<file path="src/rtl/fuec_pkg.sv">
// FUEC(12,8) shared types and code definition.
// Data in [7:0], redundancy in [11:8].
package fuec_pkg;

  localparam int FUEC_N = 12;
  localparam int FUEC_K = 8;
  localparam int FUEC_R = 4;

  typedef logic [FUEC_N-1:0] fuec_cw_t;

  typedef enum logic [2:0] {
    IDLE,
    RD,
    WT,
    CHK,
    WR,
    NXT
  } scrub_state_e;

  // Syndrome column of each data bit: distinct, weight >= 2,
  // so redundancy-only flips never alias onto a data bit.
  localparam logic [FUEC_K-1:0][FUEC_R-1:0] FUEC_H = {
    4'b1011, 4'b0111, 4'b1100, 4'b1010,
    4'b1001, 4'b0110, 4'b0101, 4'b0011
  };

  function automatic logic [FUEC_R-1:0] fuec_red(
    input logic [FUEC_K-1:0] d
  );
    logic [FUEC_R-1:0] r;
    r = '0;
    for (int i = 0; i < FUEC_K; i++) begin
      if (d[i]) r = r ^ FUEC_H[i];
    end
    return r;
  endfunction

endpackage

</file>
<file path="src/rtl/fuec_decoder_interface.sv">
// FUEC(12,8) decoder: corrects a single data-bit error.
// pos_error_o flags the corrected data bit (one-hot).
module fuec_decoder_interface
  import fuec_pkg::*;
(
  input  logic [FUEC_N-1:0] cw_i,
  output logic [FUEC_K-1:0] data_o,
  output logic [FUEC_K-1:0] pos_error_o
);

  logic [FUEC_R-1:0] syn;

  always_comb begin
    syn = cw_i[FUEC_N-1:FUEC_K] ^ fuec_red(cw_i[FUEC_K-1:0]);
    pos_error_o = '0;
    for (int i = 0; i < FUEC_K; i++) begin
      pos_error_o[i] = (syn == FUEC_H[i]);
    end
    data_o = cw_i[FUEC_K-1:0] ^ pos_error_o;
  end

endmodule

</file>
<file path="src/rtl/fuec_encoder_12_8.sv">
// FUEC(12,8) encoder: redundancy nibble from 8 data bits.
// Purely combinational.
module fuec_encoder_12_8
  import fuec_pkg::*;
(
  input  logic [FUEC_K-1:0] data_i,
  output logic [FUEC_R-1:0] red_o
);

  assign red_o = fuec_red(data_i);

endmodule

</file>
<file path="src/rtl/fuec_scrub_ctrl.sv">
// Background scrubber: read, decode, re-encode and
// write back any FUEC(12,8) word that does not match.
module fuec_scrub_ctrl
  import fuec_pkg::*;
#(
  parameter int AW    = 8,
  parameter int DEPTH = 256,
  parameter int CNT_W = 16
) (
  input  logic              clk,
  input  logic              rst_n,
  input  logic              start,
  input  logic              hold,
  output logic              busy,
  output logic              done,
  output logic              mem_req,
  output logic              mem_we,
  output logic [AW-1:0]     mem_addr,
  output logic [11:0]       mem_wdata,
  input  logic [11:0]       mem_rdata,
  output logic [CNT_W-1:0]  data_fix_cnt,
  output logic [CNT_W-1:0]  par_fix_cnt,
  output logic [AW-1:0]     last_fix_addr
);

  localparam logic [AW-1:0] LAST = AW'(DEPTH - 1);

  scrub_state_e     state_q, state_d;
  logic [AW-1:0]    addr_q, addr_d;
  fuec_cw_t         rword_q, rword_d;
  fuec_cw_t         fixed_q, fixed_d;
  logic [CNT_W-1:0] dcnt_q, dcnt_d;
  logic [CNT_W-1:0] pcnt_q, pcnt_d;
  logic [AW-1:0]    last_q, last_d;
  logic             busy_q, busy_d;
  logic             done_q, done_d;
  logic             req_q, req_d;
  logic             we_q, we_d;

  logic [FUEC_K-1:0] data_dec;
  logic [FUEC_K-1:0] pos_err;
  logic [FUEC_R-1:0] red_fix;
  fuec_cw_t          fixed;

  fuec_decoder_interface u_dec (
    .cw_i        (rword_q),
    .data_o      (data_dec),
    .pos_error_o (pos_err)
  );

  fuec_encoder_12_8 u_enc (
    .data_i (data_dec),
    .red_o  (red_fix)
  );

  assign fixed = {red_fix, data_dec};

  always_comb begin
    state_d = state_q;
    addr_d  = addr_q;
    rword_d = rword_q;
    fixed_d = fixed_q;
    dcnt_d  = dcnt_q;
    pcnt_d  = pcnt_q;
    last_d  = last_q;
    done_d  = 1'b0;
    unique case (state_q)
      IDLE: begin
        // done_q marks the completion cycle; start there is dropped
        if (start && !done_q) begin
          state_d = RD;
          addr_d  = '0;
          dcnt_d  = '0;
          pcnt_d  = '0;
          last_d  = '0;
        end
      end
      RD: state_d = WT;
      WT: begin
        rword_d = mem_rdata;
        state_d = CHK;
      end
      CHK: begin
        fixed_d = fixed;
        state_d = (fixed != rword_q) ? WR : NXT;
      end
      WR: begin
        if (|pos_err) begin
          if (!(&dcnt_q)) dcnt_d = dcnt_q + CNT_W'(1);
        end else begin
          if (!(&pcnt_q)) pcnt_d = pcnt_q + CNT_W'(1);
        end
        last_d  = addr_q;
        state_d = NXT;
      end
      NXT: begin
        if (addr_q == LAST) begin
          done_d  = 1'b1;
          state_d = IDLE;
        end else if (!hold) begin
          addr_d  = addr_q + AW'(1);
          state_d = RD;
        end
      end
      default: state_d = IDLE;
    endcase
    req_d  = (state_d == RD) || (state_d == WR);
    we_d   = (state_d == WR);
    busy_d = (state_d != IDLE);
  end

  always_ff @(posedge clk or negedge rst_n) begin
    if (!rst_n) begin
      state_q <= IDLE;
      addr_q  <= '0;
      rword_q <= '0;
      fixed_q <= '0;
      dcnt_q  <= '0;
      pcnt_q  <= '0;
      last_q  <= '0;
      busy_q  <= 1'b0;
      done_q  <= 1'b0;
      req_q   <= 1'b0;
      we_q    <= 1'b0;
    end else begin
      state_q <= state_d;
      addr_q  <= addr_d;
      rword_q <= rword_d;
      fixed_q <= fixed_d;
      dcnt_q  <= dcnt_d;
      pcnt_q  <= pcnt_d;
      last_q  <= last_d;
      busy_q  <= busy_d;
      done_q  <= done_d;
      req_q   <= req_d;
      we_q    <= we_d;
    end
  end

  assign busy          = busy_q;
  assign done          = done_q;
  assign mem_req       = req_q;
  assign mem_we        = we_q;
  assign mem_addr      = addr_q;
  assign mem_wdata     = fixed_q;
  assign data_fix_cnt  = dcnt_q;
  assign par_fix_cnt   = pcnt_q;
  assign last_fix_addr = last_q;

endmodule

</file>
<file path="config.mk">
export PLATFORM = ihp-sg13g2
export DESIGN_NAME = fuec_scrub_ctrl
export DESIGN_NICKNAME = d
export VERILOG_FILES = /design/src/rtl/fuec_pkg.sv /design/src/rtl/fuec_decoder_interface.sv /design/src/rtl/fuec_encoder_12_8.sv /design/src/rtl/fuec_scrub_ctrl.sv
export SDC_FILE = /design/constraint.sdc
export NUM_CORES = 1
export LEC_CHECK = 0
export ABC_CLOCK_PERIOD_IN_PS = 2300
export BUFFER_PORTS_ARGS = -buffer_cell sg13g2_buf_2
export CAP_MARGIN = 10
export CORE_MARGIN = 24
export CORE_UTILIZATION = 30
export CTS_CLUSTER_DIAMETER = 200
export DETAILED_ROUTE_END_ITERATION = 10
export GPL_ROUTABILITY_DRIVEN = 0
export HOLD_SLACK_MARGIN = 0.12
export PLACE_DENSITY = 0.59
export SETUP_SLACK_MARGIN = 0.3
export SLEW_MARGIN = 20
export SYNTH_ARGS = -nofsm -noshare
export SYNTH_HDL_FRONTEND = slang
export SYNTH_SLANG_ARGS = --single-unit
</file>
<file path="constraint.sdc">
create_clock -name clk -period 2.3 [get_ports clk]
set_clock_uncertainty 0.2 [all_clocks]
set_input_delay 0.115 -clock clk [delete_from_list [all_inputs] [get_ports clk]]
set_output_delay 0.115 -clock clk [all_outputs]
set_load 0.005 [all_outputs]
</file>
<file path="ihp-sg13g2_excerpts/config.mk">
# From ihp-sg13g2/config.mk (excerpt)
# A value set with ?= is a default, which the design's own settings replace.
export DONT_USE_CELLS += \
sg13g2_lgcp_1 \
sg13g2_sighold \
sg13g2_slgcp_1 \
sg13g2_dfrbp_2
export IO_PLACER_V ?= Metal2
export IO_PLACER_H ?= Metal3
export MIN_ROUTING_LAYER    ?= Metal2
export MAX_ROUTING_LAYER    ?= Metal5
</file>
<file path="ihp-sg13g2_excerpts/tech.lef">
# From ihp-sg13g2/lef/sg13g2_tech.lef (excerpt)
LAYER Metal2
  TYPE ROUTING ;
  DIRECTION VERTICAL ;
  PITCH 0.48 ;
  WIDTH 0.20 ;
END Metal2
LAYER Metal3
  TYPE ROUTING ;
  DIRECTION HORIZONTAL ;
  PITCH 0.42 ;
  WIDTH 0.20 ;
END Metal3
LAYER Metal4
  TYPE ROUTING ;
  DIRECTION VERTICAL ;
  PITCH 0.48 ;
  WIDTH 0.20 ;
END Metal4
LAYER Metal5
  TYPE ROUTING ;
  DIRECTION HORIZONTAL ;
  PITCH 0.42 ;
  WIDTH 0.20 ;
END Metal5
# From ihp-sg13g2/lef/sg13g2_stdcell.lef (excerpt)
SITE CoreSite
  CLASS CORE ;
  SIZE 0.48 BY 3.78 ;
END CoreSite
</file>
<file path="ihp-sg13g2_excerpts/setRC.tcl">
# From ihp-sg13g2/setRC.tcl (excerpt)
# Resistance in kohm and capacitance in pF, per um of wire. Final timing uses extracted values instead.
set_layer_rc -layer Metal2 -resistance 2.53519E-03 -capacitance 1.69121E-04
set_layer_rc -layer Metal3 -resistance 1.54329E-03 -capacitance 1.82832E-04
set_layer_rc -layer Metal4 -resistance 6.31424E-04 -capacitance 1.66454E-04
set_layer_rc -layer Metal5 -resistance 6.84051E-04 -capacitance 8.57431E-05
set_wire_rc -signal -resistance 2.07259E-03 -capacitance 1.73072E-04
set_wire_rc -clock -resistance 2.48603E-03 -capacitance 1.44812E-04
</file>
<file path="ihp-sg13g2_excerpts/cells.lib">
/* Excerpt of the cell library that the flow read, with its values unchanged. It holds, for a
   selection of cell families, the type with the most instances after synthesis of the first run.
   Some cells of the worst setup path after synthesis of the first run are included. Some of that
   path's arcs have their delay table, with only the index points near the path's slews and loads.
   Of an arc's conditions, only those that set its delay on the path are kept. Other cells,
   attributes and tables are omitted. */
/* ihp-sg13g2/lib/sg13g2_stdcell_typ_1p20V_25C.lib */
library (sg13g2_stdcell_typ_1p20V_25C) {
  delay_model : table_lookup;
  capacitive_load_unit (1,pf);
  leakage_power_unit : "1pW";
  time_unit : "1ns";
  voltage_unit : "1V";
  input_threshold_pct_fall : 50;
  input_threshold_pct_rise : 50;
  nom_temperature : 25;
  nom_voltage : 1.2;
  output_threshold_pct_fall : 50;
  output_threshold_pct_rise : 50;
  slew_lower_threshold_pct_fall : 20;
  slew_lower_threshold_pct_rise : 20;
  slew_upper_threshold_pct_fall : 80;
  slew_upper_threshold_pct_rise : 80;
  operating_conditions (sg13g2_stdcell_typ_1p20V_25C) {
    process : 1;
    temperature : 25;
    voltage : 1.2;
  }
  lu_table_template (TIMING_DELAY_7x7ds1) {
    variable_1 : input_net_transition;
    variable_2 : total_output_net_capacitance;
  }
  cell (sg13g2_and2_1) {
    area : 9.072;
    pin (X) {
      direction : "output";
      function : "(A*B)";
      timing () {
        related_pin : "A";
        timing_sense : positive_unate;
        timing_type : combinational;
        cell_rise (TIMING_DELAY_7x7ds1) {
          index_1 ("0.0966, 0.174, 0.3294");
          index_2 ("0.001, 0.0234");
          values ( \
            "0.0984872, 0.168245", \
            "0.119611, 0.190195", \
            "0.149466, 0.222967" \
          );
        }
      }
    }
    pin (A) {
      direction : "input";
      capacitance : 0.00254256;
    }
    pin (B) {
      direction : "input";
      capacitance : 0.00253612;
    }
  }
  cell (sg13g2_dfrbpq_1) {
    area : 48.9888;
    cell_leakage_power : 510.516;
    pin (Q) {
      direction : "output";
      function : "IQ";
      timing () {
        related_pin : "CLK";
        timing_sense : non_unate;
        timing_type : rising_edge;
        cell_rise (TIMING_DELAY_7x7ds1) {
          index_1 ("0.0186, 0.0966");
          index_2 ("0.001, 0.0234");
          values ( \
            "0.156312, 0.221556", \
            "0.193883, 0.259702" \
          );
        }
      }
    }
    pin (CLK) {
      direction : "input";
      capacitance : 0.00276968;
    }
    pin (D) {
      direction : "input";
      capacitance : 0.00141962;
    }
    pin (RESET_B) {
      direction : "input";
      capacitance : 0.00508666;
    }
    ff (IQ,IQN) {
      clear : "RESET_B'";
      clocked_on : "CLK";
      next_state : "D";
    }
  }
  cell (sg13g2_nor2_1) {
    area : 7.2576;
    cell_leakage_power : 82.9235;
    pin (Y) {
      direction : "output";
      function : "!(A+B)";
    }
    pin (A) {
      direction : "input";
      capacitance : 0.00304068;
    }
    pin (B) {
      direction : "input";
      capacitance : 0.00291906;
    }
  }
  cell (sg13g2_o21ai_1) {
    area : 9.072;
    cell_leakage_power : 126.64;
    pin (Y) {
      direction : "output";
      function : "!((A1+A2)*B1)";
      timing () {
        related_pin : "A2";
        timing_sense : negative_unate;
        timing_type : combinational;
        cell_rise (TIMING_DELAY_7x7ds1) {
          index_1 ("0.0186, 0.0966");
          index_2 ("0.001, 0.0234");
          values ( \
            "0.0584838, 0.216364", \
            "0.0878974, 0.251992" \
          );
        }
      }
    }
    pin (A1) {
      direction : "input";
      capacitance : 0.00337155;
    }
    pin (A2) {
      direction : "input";
      capacitance : 0.0033406;
    }
    pin (B1) {
      direction : "input";
      capacitance : 0.00320963;
    }
  }
  cell (sg13g2_xnor2_1) {
    area : 14.5152;
    pin (Y) {
      direction : "output";
      function : "!(A^B)";
      timing () {
        related_pin : "A";
        timing_sense : positive_unate;
        timing_type : combinational;
        when : "B";
        cell_rise (TIMING_DELAY_7x7ds1) {
          index_1 ("0.0186, 0.0966, 0.174, 0.3294");
          index_2 ("0.001, 0.0234");
          values ( \
            "0.0729248, 0.140903", \
            "0.10391, 0.172873", \
            "0.125105, 0.195179", \
            "0.155739, 0.228027" \
          );
        }
      }
    }
    pin (A) {
      direction : "input";
      capacitance : 0.00562179;
    }
    pin (B) {
      direction : "input";
      capacitance : 0.00508831;
    }
  }
}
</file>
Cells and area after synthesis of the first run, for the excerpt's cell types
{"cell": "dfrbpq_1", "count": 79, "area_um2": 3870.1}
{"cell": "o21ai_1", "count": 65, "area_um2": 589.7}
{"cell": "nor2_1", "count": 48, "area_um2": 348.4}
{"cell": "xnor2_1", "count": 21, "area_um2": 304.8}
{"cell": "and2_1", "count": 14, "area_um2": 127.0}
{"cell": "other types (24)", "count": 234, "area_um2": 2425.8}
{"cell": "total", "count": 461, "area_um2": 7665.8}

Worst setup path after synthesis of the first run, arc by arc
OpenSTA, ideal clock, no wires.
{"block": "synth_path_start", "kind": "reg-to-reg", "launch_clk_at_ns": 0.0000}
{"cell": "dfrbpq_1", "arc": "CLK -> Q", "edges": "rise -> rise", "input_slew_ns": 0.0000, "load_cap_pF": 0.0087, "arc_delay_ns": 0.1698, "t_out_ns": 0.1698}
{"cell": "buf_8", "arc": "A -> X", "edges": "rise -> rise", "input_slew_ns": 0.0467, "load_cap_pF": 0.0246, "arc_delay_ns": 0.0788, "t_out_ns": 0.2485}
{"cell": "xor2_1", "arc": "B -> X", "edges": "rise -> rise", "input_slew_ns": 0.0270, "load_cap_pF": 0.0119, "arc_delay_ns": 0.1408, "t_out_ns": 0.3894}
{"cell": "xnor2_1", "arc": "A -> Y", "edges": "rise -> rise", "input_slew_ns": 0.1284, "load_cap_pF": 0.0081, "arc_delay_ns": 0.1348, "t_out_ns": 0.5241}
{"cell": "xor2_1", "arc": "B -> X", "edges": "rise -> rise", "input_slew_ns": 0.1053, "load_cap_pF": 0.0260, "arc_delay_ns": 0.2543, "t_out_ns": 0.7784}
{"cell": "and2_1", "arc": "A -> X", "edges": "rise -> rise", "input_slew_ns": 0.2404, "load_cap_pF": 0.0087, "arc_delay_ns": 0.1571, "t_out_ns": 0.9355}
{"cell": "buf_8", "arc": "A -> X", "edges": "rise -> rise", "input_slew_ns": 0.0549, "load_cap_pF": 0.0175, "arc_delay_ns": 0.0800, "t_out_ns": 1.0155}
{"cell": "a22oi_1", "arc": "A2 -> Y", "edges": "rise -> fall", "input_slew_ns": 0.0240, "load_cap_pF": 0.0083, "arc_delay_ns": 0.0816, "t_out_ns": 1.0970}
{"cell": "a221oi_1", "arc": "A2 -> Y", "edges": "fall -> rise", "input_slew_ns": 0.0846, "load_cap_pF": 0.0149, "arc_delay_ns": 0.2690, "t_out_ns": 1.3660}
{"cell": "buf_8", "arc": "A -> X", "edges": "rise -> rise", "input_slew_ns": 0.2535, "load_cap_pF": 0.0305, "arc_delay_ns": 0.1489, "t_out_ns": 1.5149}
{"cell": "nand3_1", "arc": "B -> Y", "edges": "rise -> fall", "input_slew_ns": 0.0392, "load_cap_pF": 0.0032, "arc_delay_ns": 0.0734, "t_out_ns": 1.5883}
{"cell": "o21ai_1", "arc": "A2 -> Y", "edges": "fall -> rise", "input_slew_ns": 0.0641, "load_cap_pF": 0.0014, "arc_delay_ns": 0.0786, "t_out_ns": 1.6669}
{"block": "synth_capture", "t_arrival_ns": 1.6669, "required_time_ns": 1.9719, "path_slack_ns": 0.3050}

==> impl_metrics.sql, run 1 <==
INSERT INTO impl_metrics (metric_group, metric, value, unit) VALUES
('run_status', 'status', 'finished, violations left', ''),
('run_status', 'violated_checks', 'fanout limit', ''),
('placed_design', 'placement.setup.worst_slack', '62.7', 'ps'),
('setup_path', 'rr_worst_depth', '19', ''),
('setup_path', 'endpoint', 'mem_wdata[9]$_DFFE_PN0P_', ''),
('floorplanning', 'die_footprint', '43200', 'µm²'),
('floorplanning', 'die_y', '208', 'µm'),
('setup_path', 'cp.required', '2270', 'ps'),
('synth', 'synthesis.area', '7670', 'µm²'),
('synth', 'synthTopCellsByArea', 'sg13g2_dfrbpq_1 (50%), sg13g2_o21ai_1 (7.7%), sg13g2_mux2_1 (6.2%)', ''),
('setup_path', 'worst-endpoint-arrival', '2090', 'ps'),
('floorplanning', 'start_util', '30.9', '%'),
('detailed_routing', 'wl_metal4', '499', 'µm'),
('clock_network', 'cts_made_buffers', '17', ''),
('clock_network', 'clock_tree_root_buffer_cell', 'sg13g2_buf_8', ''),
('synth', 'yosysUniqueCellTypes', '29', ''),
('setup_path', 'timing.rr.end', 'mem_wdata[9]$_DFFE_PN0P_', ''),
('floorplanning', 'core-area', '24800', 'µm²'),
('global_routing', 'grt-ovfl-total', '0', ''),
('floorplanning', 'fp-row-count', '41', ''),
('sta', 'hold_viol_final', '0', ''),
('layout', 'antenna-diode-count', '0', ''),
('sta', 'setup-tns-final', '0', 'ps'),
('detailed_routing', 'initialDrtViolationCount', '232', ''),
('clock_network', 'cts.sinks', '79', ''),
('placed_design', 'buffer_ports.inserted', '79', ''),
('detailed_routing', 'totalWireLength', '17.6', 'mm'),
('synth', 'ys_dominant_reg_cell', 'sg13g2_dfrbpq_1', ''),
('synth', 'register_bit_count_reported_by_yosys', '79', ''),
('synth', 'synth_area_leader_cell', 'sg13g2_dfrbpq_1', ''),
('sta', 'max_slew_margin', '87.0', '%'),
('synth', 'synth.yosys.seq_area_share', '50.5', '%'),
('sta', 'fanout_violations', '1', ''),
('synth', 'post_synth_inst_count', '461', ''),
('sta', 'finalMaxSlewViolations', '0', ''),
('detailed_routing', 'final_antenna_net_count', '0', ''),
('sta', 'min_period_over_period', '92.1', '%'),
('synth', 'synthXorXnorAreaFrac', '5.87', '%'),
('setup_path', 'reg2reg_setup_slack', '180', 'ps'),
('layout', 'final.fill_count', '1501', ''),
('sta', 'finalSetupViolCount', '0', ''),
('setup_path', 'critPathCaptureType', 'register', ''),
('worst_hold_path', 'min_from', 'data_fix_cnt[13]$_DFFE_PN0P_', ''),
('setup_path', 'critPathLaunchType', 'register', ''),
('layout', 'nets', '684', ''),
('synth', 'synth_top_area_share', '50.5', '%'),
('detailed_routing', 'routed-via-count', '3936', ''),
('setup_path', 'crit_fanout', '3', ''),
('detailed_routing', 'detailroute.wirelength.metal3', '7.56', 'mm'),
('global_routing', 'wire_length_of_the_first_global_routing_pass', '25.8', 'mm'),
('global_routing', 'global_route.usage.total', '5.28', '%'),
('global_routing', 'grt_antenna_before_repair', '0', ''),
('setup_path', 'crit_start', 'rword_q[4]$_DFFE_PN0P_', ''),
('global_routing', 'pin_count_of_the_biggest_net_entering_global_routing', '17', ''),
('floorplanning', 'io_pins', '80', ''),
('floorplanning', 'num_tap_cells', '0', ''),
('placed_design', 'hpwlAfterDp', '12.5', 'mm'),
('clock_network', 'htree_levels', '4', ''),
('detailed_routing', 'drt_pre_antenna_iters', '4', ''),
('layout', 'drive_gt1_share', '23.8', '%'),
('detailed_routing', 'number_of_design_rule_violations_left_after_detail_routing', '0', ''),
('clock_network', 'cts_tree', 'done', ''),
('synth', 'combinational_family_with_the_most_area_after_synthesis', 'simple AND/OR/NAND/NOR gates', ''),
('synth', 'yosys.area_share.simple', '19.1', '%'),
('sta', 'min_period', '2120', 'ps'),
('synth', 'synth_area_per_cell', '16.6', 'µm²'),
('global_routing', 'grt_pass1_vias', '3861', ''),
('floorplanning', 'fp.dieW', '208', 'µm'),
('detailed_routing', 'route.detailed.wl_per_inst', '26.3', 'µm'),
('clock_network', 'worstSkewPairLatency', '290', 'ps'),
('layout', 'layout-area-overhead-vs-synth', '36.1', '%');
-- layout by cell type (no fill, tap or decap), types with 2 or more instances in the layout --
cell type / n
sg13g2_inv_1: 19
sg13g2_a21oi_1: 19
sg13g2_mux2_2: 2
sg13g2_nand2_2: 7
sg13g2_buf_2: 94
sg13g2_xnor2_1: 21
sg13g2_mux2_1: 24
sg13g2_nand3b_1: 6
sg13g2_a21o_2: 2
sg13g2_and2_2: 3
sg13g2_buf_1: 88
sg13g2_a21oi_2: 10
sg13g2_buf_16: 16
sg13g2_dfrbpq_2: 6
sg13g2_and2_1: 11
sg13g2_nand2b_1: 4
sg13g2_nor4_2: 2
sg13g2_dlygate4sd3_1: 32
sg13g2_nor3_1: 7
sg13g2_and3_1: 6
sg13g2_nand3_1: 20
sg13g2_xor2_1: 10
sg13g2_nor2_2: 9
sg13g2_nand2_1: 30
sg13g2_o21ai_1: 65
sg13g2_nor2b_1: 6
sg13g2_nor2_1: 39
sg13g2_a21o_1: 5
sg13g2_a22oi_1: 2
sg13g2_dfrbpq_1: 73
sg13g2_or2_1: 2
sg13g2_buf_8: 6
sg13g2_a221oi_1: 3
sg13g2_and4_1: 3
sg13g2_nand4_1: 11
-- synth_stat cells (4+ instances only) --
cell type / instances
sg13g2_a21oi_1: 28
sg13g2_nor2_1: 48
sg13g2_nand2b_1: 4
sg13g2_inv_1: 18
sg13g2_a21o_1: 7
sg13g2_nand4_1: 11
sg13g2_nand3_1: 20
sg13g2_dfrbpq_1: 79
sg13g2_buf_1: 24
sg13g2_and3_1: 6
sg13g2_nor2b_1: 6
sg13g2_xnor2_1: 21
sg13g2_buf_2: 4
sg13g2_nor3_1: 8
sg13g2_nand3b_1: 6
sg13g2_o21ai_1: 65
sg13g2_nand2_1: 37
sg13g2_xor2_1: 10
sg13g2_and2_1: 14
sg13g2_mux2_1: 26
-- worst max-delay path, cell delays in order (launching register included) --
cell and delay [ps]:
sg13g2_dfrbpq_2 190, sg13g2_xnor2_1 130, sg13g2_xnor2_1 120, sg13g2_buf_1 90
sg13g2_buf_1 60, sg13g2_buf_1 70, sg13g2_buf_1 70, sg13g2_buf_1 60
sg13g2_buf_1 60, sg13g2_buf_2 70, sg13g2_buf_2 80, sg13g2_buf_2 70
sg13g2_buf_1 60, sg13g2_buf_1 70, sg13g2_buf_2 80, sg13g2_buf_2 70
sg13g2_buf_2 80, sg13g2_xnor2_1 100, sg13g2_mux2_1 130, sg13g2_mux2_1 110
-- cells by family (layout without fill, tap and decap cells) --
group	after synthesis	count (layout)
compound gates	106	106
mux	26	26
simple gates	169	169
buf+inv	50	256
flops	79	79
xor+xnor	31	31
-- sequential cells by signal (all words and copies together) (netlist names) --
name / cells
mem_we: 1
mem_addr: 8
rword_q: 12
done: 1
busy: 1
mem_req: 1
last_fix_addr: 8
data_fix_cnt: 16
state_q: 3
par_fix_cnt: 16
mem_wdata: 12
-- routing by layer --
layer	share of wire [%]	global-route usage (%)
Metal5	0	0
Metal4	2.8	0.196
Metal3	43	8.31
Metal2	54	13.2
-- cell type report --
class                      instances  area (µm²)  area share (%)
clock inverter                     1        5.44          0.0522
timing repair buffer             220        2150            20.6
clock buffer                      17         749            7.18
inverter                          18        98.0           0.939
multi-input combinational        332        3550            34.0
sequential                        79        3880            37.2
-- worst min-delay path by stage --
stage	end	slack (ps)	cells after the start
finish	data_fix_cnt[13]$_DFFE_PN0P_	120	2
global route	data_fix_cnt[6]$_DFFE_PN0P_	130	2
CTS	mem_wdata[8]$_DFFE_PN0P_	120	1
detailed placement	mem_wdata[6]$_DFFE_PN0P_	80	2
global placement	mem_wdata[1]$_DFFE_PN0P_	70	2
floorplan	busy$_DFF_PN0_	10	0
-- stage by stage --
step	std cells	util (%)	instance area, µm²	hold WS [ps]
floorplan	461	-	7670	12.0
global placement	549	33.9	8400	73.7
CTS	623	39.9	9870	122
finish	667	42.1	10400	119
global route	667	42.1	10400	135
detailed placement	549	33.9	8400	78.3
-- timing repair --
action                                  in CTS  in global routing
pin swaps                                    7                 43
gates resized for setup                      9                 55
gates cloned                                 0                  0
setup buffers                               24                 44
endpoints found under the setup margin      31                 35
hold buffers                                32                  0
hold endpoints to repair                    56                  0
Power of run 1 is not shown: default switching activity piles up to over one toggle a cycle in this logic, so the estimate is an artifact.
==> run 2: changes to the inputs <==
- CORE_UTILIZATION: 30 -> 57
- PLACE_DENSITY: 0.59 -> 0.94
- RECOVER_POWER: unset -> 100
==> impl_metrics.sql, run 2 (synthesized netlist as in run 1, its figures left out) <==
INSERT INTO impl_metrics (metric_group, metric, value, unit) VALUES
('global_routing', 'grt_pass1_vias', '3851', ''),
('setup_path', 'crit_fanout', '2', ''),
('global_routing', 'gr-usage-metal2', '25.4', '%'),
('sta', 'grt_setup_unrepaired', 'yes', ''),
('setup_path', 'criticalPathCategory', 'reg -> reg', ''),
('setup_path', 'worst-endpoint-arrival', '2390', 'ps'),
('job', 'max-cap-violations', '0', ''),
('global_routing', 'grt_most_used_layer', 'Metal2', ''),
('clock_network', 'worst_setup_hold_path_clk_slew', '40', 'ps'),
('sta', 'timing.final.ws_setup', '-70.4', 'ps'),
('detailed_routing', 'number_of_design_rule_violations_left_after_detail_routing', '0', ''),
('global_routing', 'metal3_usage_in_global_routing', '11.5', '%'),
('run_status', 'status', 'finished, violations left', ''),
('setup_path', 'crit_start', 'rword_q[4]$_DFFE_PN0P_', ''),
('global_routing', 'pin_count_of_the_biggest_net_entering_global_routing', '17', ''),
('detailed_routing', 'final_antenna_net_count', '0', ''),
('layout', 'drive_gt1_share', '11.1', '%'),
('setup_path', 'slowest_delay', '220', 'ps'),
('clock_network', 'cts_tree', 'done', ''),
('setup_path', 'worst_path_most_repeated_cell', 'sg13g2_buf_1', ''),
('floorplanning', 'start_util', '58.4', '%'),
('setup_path', 'timing.rr.start', 'rword_q[4]$_DFFE_PN0P_', ''),
('layout', 'nets', '676', ''),
('floorplanning', 'die_footprint', '26900', 'µm²'),
('sta', 'finalMaxSlewViolations', '0', ''),
('sta', 'fanout_violations', '1', ''),
('layout', 'area.sequential', '3880', 'µm²'),
('placed_design', 'hpwlAfterDp', '11.7', 'mm'),
('setup_path', 'critPathLaunchType', 'register', ''),
('detailed_routing', 'drt-vias-per-instance', '6.69', ''),
('detailed_routing', 'totalWireLength', '19.9', 'mm'),
('sta', 'fmaxAchievable', '422', 'MHz'),
('clock_network', 'cts_made_buffers', '17', ''),
('floorplanning', 'fp.dieW', '164', 'µm'),
('global_routing', 'grt-ovfl-total', '0', ''),
('clock_network', 'worstSkewPairLatency', '340', 'ps'),
('global_routing', 'grt_antenna_before_repair', '0', ''),
('sta', 'max_slew_margin', '81.8', '%'),
('detailed_routing', 'routed-via-count', '4410', ''),
('clock_network', 'cts.sinks', '79', ''),
('clock_network', 'clock_tree_root_buffer_cell', 'sg13g2_buf_4', ''),
('worst_hold_path', 'hold_path_class', 'reg -> reg', ''),
('global_routing', 'wire_length_of_the_first_global_routing_pass', '26.7', 'mm'),
('sta', 'finalSetupViolCount', '1', ''),
('layout', 'mostFrequentLayoutCell', 'sg13g2_buf_1', ''),
('setup_path', 'rr_worst_depth', '20', ''),
('floorplanning', 'core-area', '13100', 'µm²'),
('setup_path', 'timing.rr.end', 'mem_wdata[9]$_DFFE_PN0P_', ''),
('floorplanning', 'die_y', '164', 'µm'),
('detailed_routing', 'route.detailed.wl_per_inst', '30.2', 'µm'),
('layout', 'layout-area-overhead-vs-synth', '28.0', '%'),
('placed_design', 'buffer_ports.inserted', '79', ''),
('clock_network', 'htree_levels', '4', ''),
('detailed_routing', 'initialDrtViolationCount', '391', ''),
('setup_path', 'cp.required', '2320', 'ps'),
('layout', 'antenna-diode-count', '0', ''),
('floorplanning', 'fp-row-count', '30', ''),
('sta', 'max_slew.worst_pin.slew', '455', 'ps'),
('worst_hold_path', 'min_from', 'mem_wdata[10]$_DFFE_PN0P_', ''),
('floorplanning', 'num_tap_cells', '0', ''),
('worst_hold_path', 'holdPathStages', '1', ''),
('setup_path', 'critPathCaptureType', 'register', ''),
('sta', 'hold_viol_final', '0', ''),
('layout', 'finalCoreUtilization', '74.8', '%'),
('setup_path', 'crit_path_top_delay_cell', 'sg13g2_xnor2_1', ''),
('sta', 'setup-tns-final', '-70.4', 'ps'),
('setup_path', 'reg2reg_setup_slack', '-70', 'ps'),
('setup_path', 'timing.critical_path.cells', 'xnor2_1, xnor2_1, buf_1, buf_1, buf_1, buf_1, buf_2, buf_2, buf_1, buf_2, buf_8, buf_8, buf_1, buf_1, buf_2, buf_2, buf_2, xnor2_1, mux2_1, mux2_1', ''),
('detailed_routing', 'drt_pre_antenna_iters', '5', ''),
('floorplanning', 'io_pins', '80', ''),
('run_status', 'violated_checks', 'fanout limit, setup timing', ''),
('global_routing', 'global_route.usage.total', '8.86', '%'),
('sta', 'timing.hold.ws', '119', 'ps'),
('global_routing', 'global_route.usage.metal4', '0.255', '%'),
('clock_network', 'clock_tree.buffer_depth', '2', ''),
('worst_hold_path', 'endpoint_of_the_worst_hold_path', 'mem_wdata[10]$_DFFE_PN0P_', ''),
('layout', 'most-common-layout-cells', 'sg13g2_buf_1 (146), sg13g2_dfrbpq_1 (74), sg13g2_o21ai_1 (65), sg13g2_nor2_1 (41), sg13g2_nand2_1 (37)', ''),
('layout', 'multi_input_gate_area', '3470', 'µm²'),
('sta', 'min_period_over_period', '103', '%'),
('sta', 'min_period', '2370', 'ps'),
('layout', 'final.fill_count', '551', '');
-- run 2: cell types whose count changed in the layout (fill, tap and decap cells not counted), moves of 5 or more --
cell and delta:
sg13g2_a21oi_1 +5, sg13g2_buf_16 -16, sg13g2_nand2_1 +7, sg13g2_a21oi_2 -5, sg13g2_buf_8 +14, sg13g2_buf_1 +58, sg13g2_nand2_2 -7, sg13g2_buf_2 -66
-- run 2: cell type report --
class                   count  area share, %
clock inverters             1         0.0555
multi-input cells         332           35.4
repair buffers            212           20.0
flip-flops and latches     79           39.5
clock buffers              17           4.00
inverters                  18          0.999
-- run 2: repair_timing --
| action | in CTS | in global routing |
|---|---|---|
| setup endpoints to repair | 30 | 33 |
| setup buffers | 37 | 24 |
| pin swaps | 13 | 21 |
| endpoints found under the hold margin | 77 | 3 |
| gates resized for setup | 13 | 41 |
| hold buffers | 31 | 3 |
-- run 2: metal layers --
metal	vias to the layer above	wire, µm	share of wire, %
Metal2	2056	10300	52
Metal5	-	27	0.14
Metal4	5	2370	12
Metal3	308	7170	36
Metal1	2041	-	-
-- run 2: worst max-delay path by stage --
stage               slack [ps]                     endpoint  depth (start not counted)
floorplan                  310  par_fix_cnt[11]$_DFFE_PN0P_                         11
global placement           190   par_fix_cnt[8]$_DFFE_PN0P_                         10
detailed placement          10   par_fix_cnt[5]$_DFFE_PN0P_                         10
CTS                        300     mem_wdata[9]$_DFFE_PN0P_                         20
global route              -180     mem_wdata[9]$_DFFE_PN0P_                         20
finish                     -70     mem_wdata[9]$_DFFE_PN0P_                         20
-- run 2: stage by stage --
step | setup slack, ps | cells | instance area, µm²
6_report | -70.4 | 659 | 9810
3_5_place_dp | 11.0 | 546 | 8370
4_1_cts | 298 | 632 | 9570
2_1_floorplan | 305 | 461 | 7670
3_3_place_gp | 188 | 546 | 8370
5_1_grt | -175 | 659 | 9810
-- run 2: critical path, delay by kind of cell, from the launching register on --
| kind | cells | cell delay [ps] |
|---|---|---|
| buffers and inverters | 15 | 1160 |
| muxes | 2 | 250 |
| xor gates and xnor gates | 3 | 450 |
| DFF | 1 | 190 |
Power of run 2 is left out for the same reason.
==> run 3: changes to the inputs <==
- ABC_CLOCK_PERIOD_IN_PS: 2300 -> 2500
- clock period: 2.3 -> 2.5 ns (I/O delays scaled with it)
==> impl_metrics.sql, run 3 (synthesized netlist as in run 1, its figures left out) <==
INSERT INTO impl_metrics (metric_group, metric, value, unit) VALUES
('global_routing', 'global_route.usage.total', '8.31', '%'),
('clock_network', 'clock_tree.buffer_depth', '2', ''),
('sta', 'timing.final.ws_setup', '311', 'ps'),
('worst_hold_path', 'endpoint_of_the_worst_hold_path', 'data_fix_cnt[8]$_DFFE_PN0P_', ''),
('setup_path', 'reg2reg_setup_slack', '310', 'ps'),
('worst_hold_path', 'min_from', 'data_fix_cnt[8]$_DFFE_PN0P_', ''),
('layout', 'antenna-diode-count', '0', ''),
('floorplanning', 'start_util', '58.4', '%'),
('clock_network', 'cts.sinks', '79', ''),
('detailed_routing', 'totalWireLength', '16.4', 'mm'),
('sta', 'fmaxAchievable', '457', 'MHz'),
('clock_network', 'htree_levels', '4', ''),
('detailed_routing', 'routed-via-count', '3951', ''),
('setup_path', 'critPathCaptureType', 'register', ''),
('sta', 'min_period_over_period', '87.6', '%'),
('setup_path', 'timing.rr.end', 'data_fix_cnt[9]$_DFFE_PN0P_', ''),
('sta', 'min_period', '2190', 'ps'),
('detailed_routing', 'number_of_design_rule_violations_left_after_detail_routing', '0', ''),
('sta', 'hold_viol_final', '0', ''),
('floorplanning', 'die_footprint', '26900', 'µm²'),
('placed_design', 'placement.setup.worst_slack', '211', 'ps'),
('sta', 'finalMaxSlewViolations', '0', ''),
('setup_path', 'criticalPathCategory', 'reg -> reg', ''),
('layout', 'layout-area-overhead-vs-synth', '22.2', '%'),
('global_routing', 'grt_antenna_before_repair', '0', ''),
('setup_path', 'crit_path_top_delay_cell', 'sg13g2_dfrbpq_1', ''),
('floorplanning', 'io_pins', '80', ''),
('worst_hold_path', 'holdPathStages', '2', ''),
('setup_path', 'worst-endpoint-arrival', '2200', 'ps'),
('global_routing', 'pin_count_of_the_biggest_net_entering_global_routing', '17', ''),
('floorplanning', 'die_y', '164', 'µm'),
('detailed_routing', 'initialDrtViolationCount', '390', ''),
('floorplanning', 'num_tap_cells', '0', ''),
('setup_path', 'worst_path_most_repeated_cell', 'sg13g2_buf_1', ''),
('setup_path', 'slowest_delay', '220', 'ps'),
('clock_network', 'cts_tree', 'done', ''),
('sta', 'fanout_violations', '1', ''),
('placed_design', 'hpwlAfterDp', '11.7', 'mm'),
('floorplanning', 'core-area', '13100', 'µm²'),
('sta', 'max_slew_margin', '81.5', '%'),
('layout', 'nets', '637', ''),
('sta', 'max_slew.worst_pin.slew', '465', 'ps'),
('layout', 'final.fill_count', '615', ''),
('clock_network', 'worst_setup_hold_path_clk_slew', '30', 'ps'),
('global_routing', 'metal3_usage_in_global_routing', '11.5', '%'),
('setup_path', 'timing.critical_path.cells', 'xor2_1, xnor2_1, xor2_1, buf_1, nand3_1, a22oi_1, buf_1, buf_1, and2_1, buf_1, a21oi_1, nor2_1', ''),
('sta', 'timing.hold.ws', '116', 'ps'),
('setup_path', 'rr_worst_depth', '12', ''),
('sta', 'finalSetupViolCount', '0', ''),
('detailed_routing', 'drt-vias-per-instance', '6.37', ''),
('global_routing', 'grt_pass1_vias', '3781', ''),
('floorplanning', 'fp-row-count', '30', ''),
('layout', 'mostFrequentLayoutCell', 'sg13g2_buf_1', ''),
('placed_design', 'buffer_ports.inserted', '79', ''),
('global_routing', 'grt_most_used_layer', 'Metal2', ''),
('detailed_routing', 'final_antenna_net_count', '0', ''),
('clock_network', 'clock_tree_root_buffer_cell', 'sg13g2_buf_4', ''),
('setup_path', 'critPathTopFamily', 'buffers and inverters', ''),
('global_routing', 'global_route.usage.metal4', '0.238', '%'),
('setup_path', 'cp.required', '2510', 'ps'),
('clock_network', 'worstSkewPairLatency', '340', 'ps'),
('global_routing', 'gr-usage-metal2', '22.9', '%'),
('global_routing', 'grt-ovfl-total', '0', ''),
('global_routing', 'wire_length_of_the_first_global_routing_pass', '25.3', 'mm'),
('layout', 'layout.cells.non_filler', '620', ''),
('sta', 'grt_setup_unrepaired', 'yes', ''),
('run_status', 'violated_checks', 'fanout limit', ''),
('setup_path', 'crit_fanout', '7', ''),
('setup_path', 'critical_path_buf_inv_count', '4', ''),
('setup_path', 'timing.rr.start', 'rword_q[2]$_DFFE_PN0P_', ''),
('setup_path', 'critPathLaunchType', 'register', ''),
('worst_hold_path', 'hold_path_class', 'reg -> reg', ''),
('job', 'max-cap-violations', '0', ''),
('detailed_routing', 'route.detailed.wl_per_inst', '26.5', 'µm'),
('layout', 'most-common-layout-cells', 'sg13g2_buf_1 (121), sg13g2_dfrbpq_1 (77), sg13g2_o21ai_1 (65), sg13g2_nor2_1 (47), sg13g2_nand2_1 (37)', ''),
('placed_design', 'place_inst', '541', ''),
('floorplanning', 'fp.dieW', '164', 'µm'),
('layout', 'drive_gt1_share', '6.61', '%'),
('run_status', 'status', 'finished, violations left', ''),
('detailed_routing', 'drt_pre_antenna_iters', '6', ''),
('clock_network', 'cts_made_buffers', '17', ''),
('sta', 'setup-tns-final', '0', 'ps');
run 3: cell count changes in the layout (fill, tap and decap cells not counted), moves of 6 or more:
cell and change:
sg13g2_buf_1 -25, sg13g2_nor2_1 +6, sg13g2_buf_2 -10, sg13g2_nor2_2 -6
run 3: stage by stage:
stage	utilization [%]	area, µm²
2_1_floorplan	-	7670
3_3_place_gp	63.5	8330
3_5_place_dp	63.5	8330
4_1_cts	70.7	9280
5_1_grt	71.4	9370
6_report	71.4	9370
run 3: final cells by class:
type | instances | area (µm²) | share of cell area (%)
multi-input cells | 332 | 3410 | 36.4
flip-flops and latches | 79 | 3870 | 41.3
clock inverters | 1 | 5.44 | 0.0581
inverters | 18 | 98.0 | 1.05
clock buffers | 17 | 392 | 4.18
repair buffers | 173 | 1590 | 17.0
run 3: timing repair:
| item | CTS | global route |
|---|---|---|
| setup endpoints to repair | 15 | 25 |
| setup buffers | 8 | 20 |
| endpoints found under the hold margin | 67 | 3 |
| pin swaps | 3 | 11 |
| resized for setup | 0 | 15 |
| hold buffers | 30 | 3 |
run 3: tightest hold or removal path, cell delays in order, from the launching register on:
cell and delay [ps]:
sg13g2_dfrbpq_1 190, sg13g2_o21ai_1 50, sg13g2_o21ai_1 40
run 3: how the worst max path moves through the flow:
stage,start,endpoint,cells after the start
CTS,rword_q[7]$_DFFE_PN0P_,par_fix_cnt[5]$_DFFE_PN0P_,11
finish,rword_q[2]$_DFFE_PN0P_,data_fix_cnt[9]$_DFFE_PN0P_,12
global route,rword_q[2]$_DFFE_PN0P_,data_fix_cnt[9]$_DFFE_PN0P_,12
detailed placement,rword_q[6]$_DFFE_PN0P_,par_fix_cnt[7]$_DFFE_PN0P_,9
floorplan,rword_q[6]$_DFFE_PN0P_,par_fix_cnt[11]$_DFFE_PN0P_,11
global placement,rword_q[6]$_DFFE_PN0P_,par_fix_cnt[3]$_DFFE_PN0P_,10
run 3: layer usage:
layer,part of all wire (%),wire length [µm]
Metal2,57,9320
Metal3,38,6180
Metal4,5.6,912
Metal5,0,0
Power of run 3 is left out for the same reason.
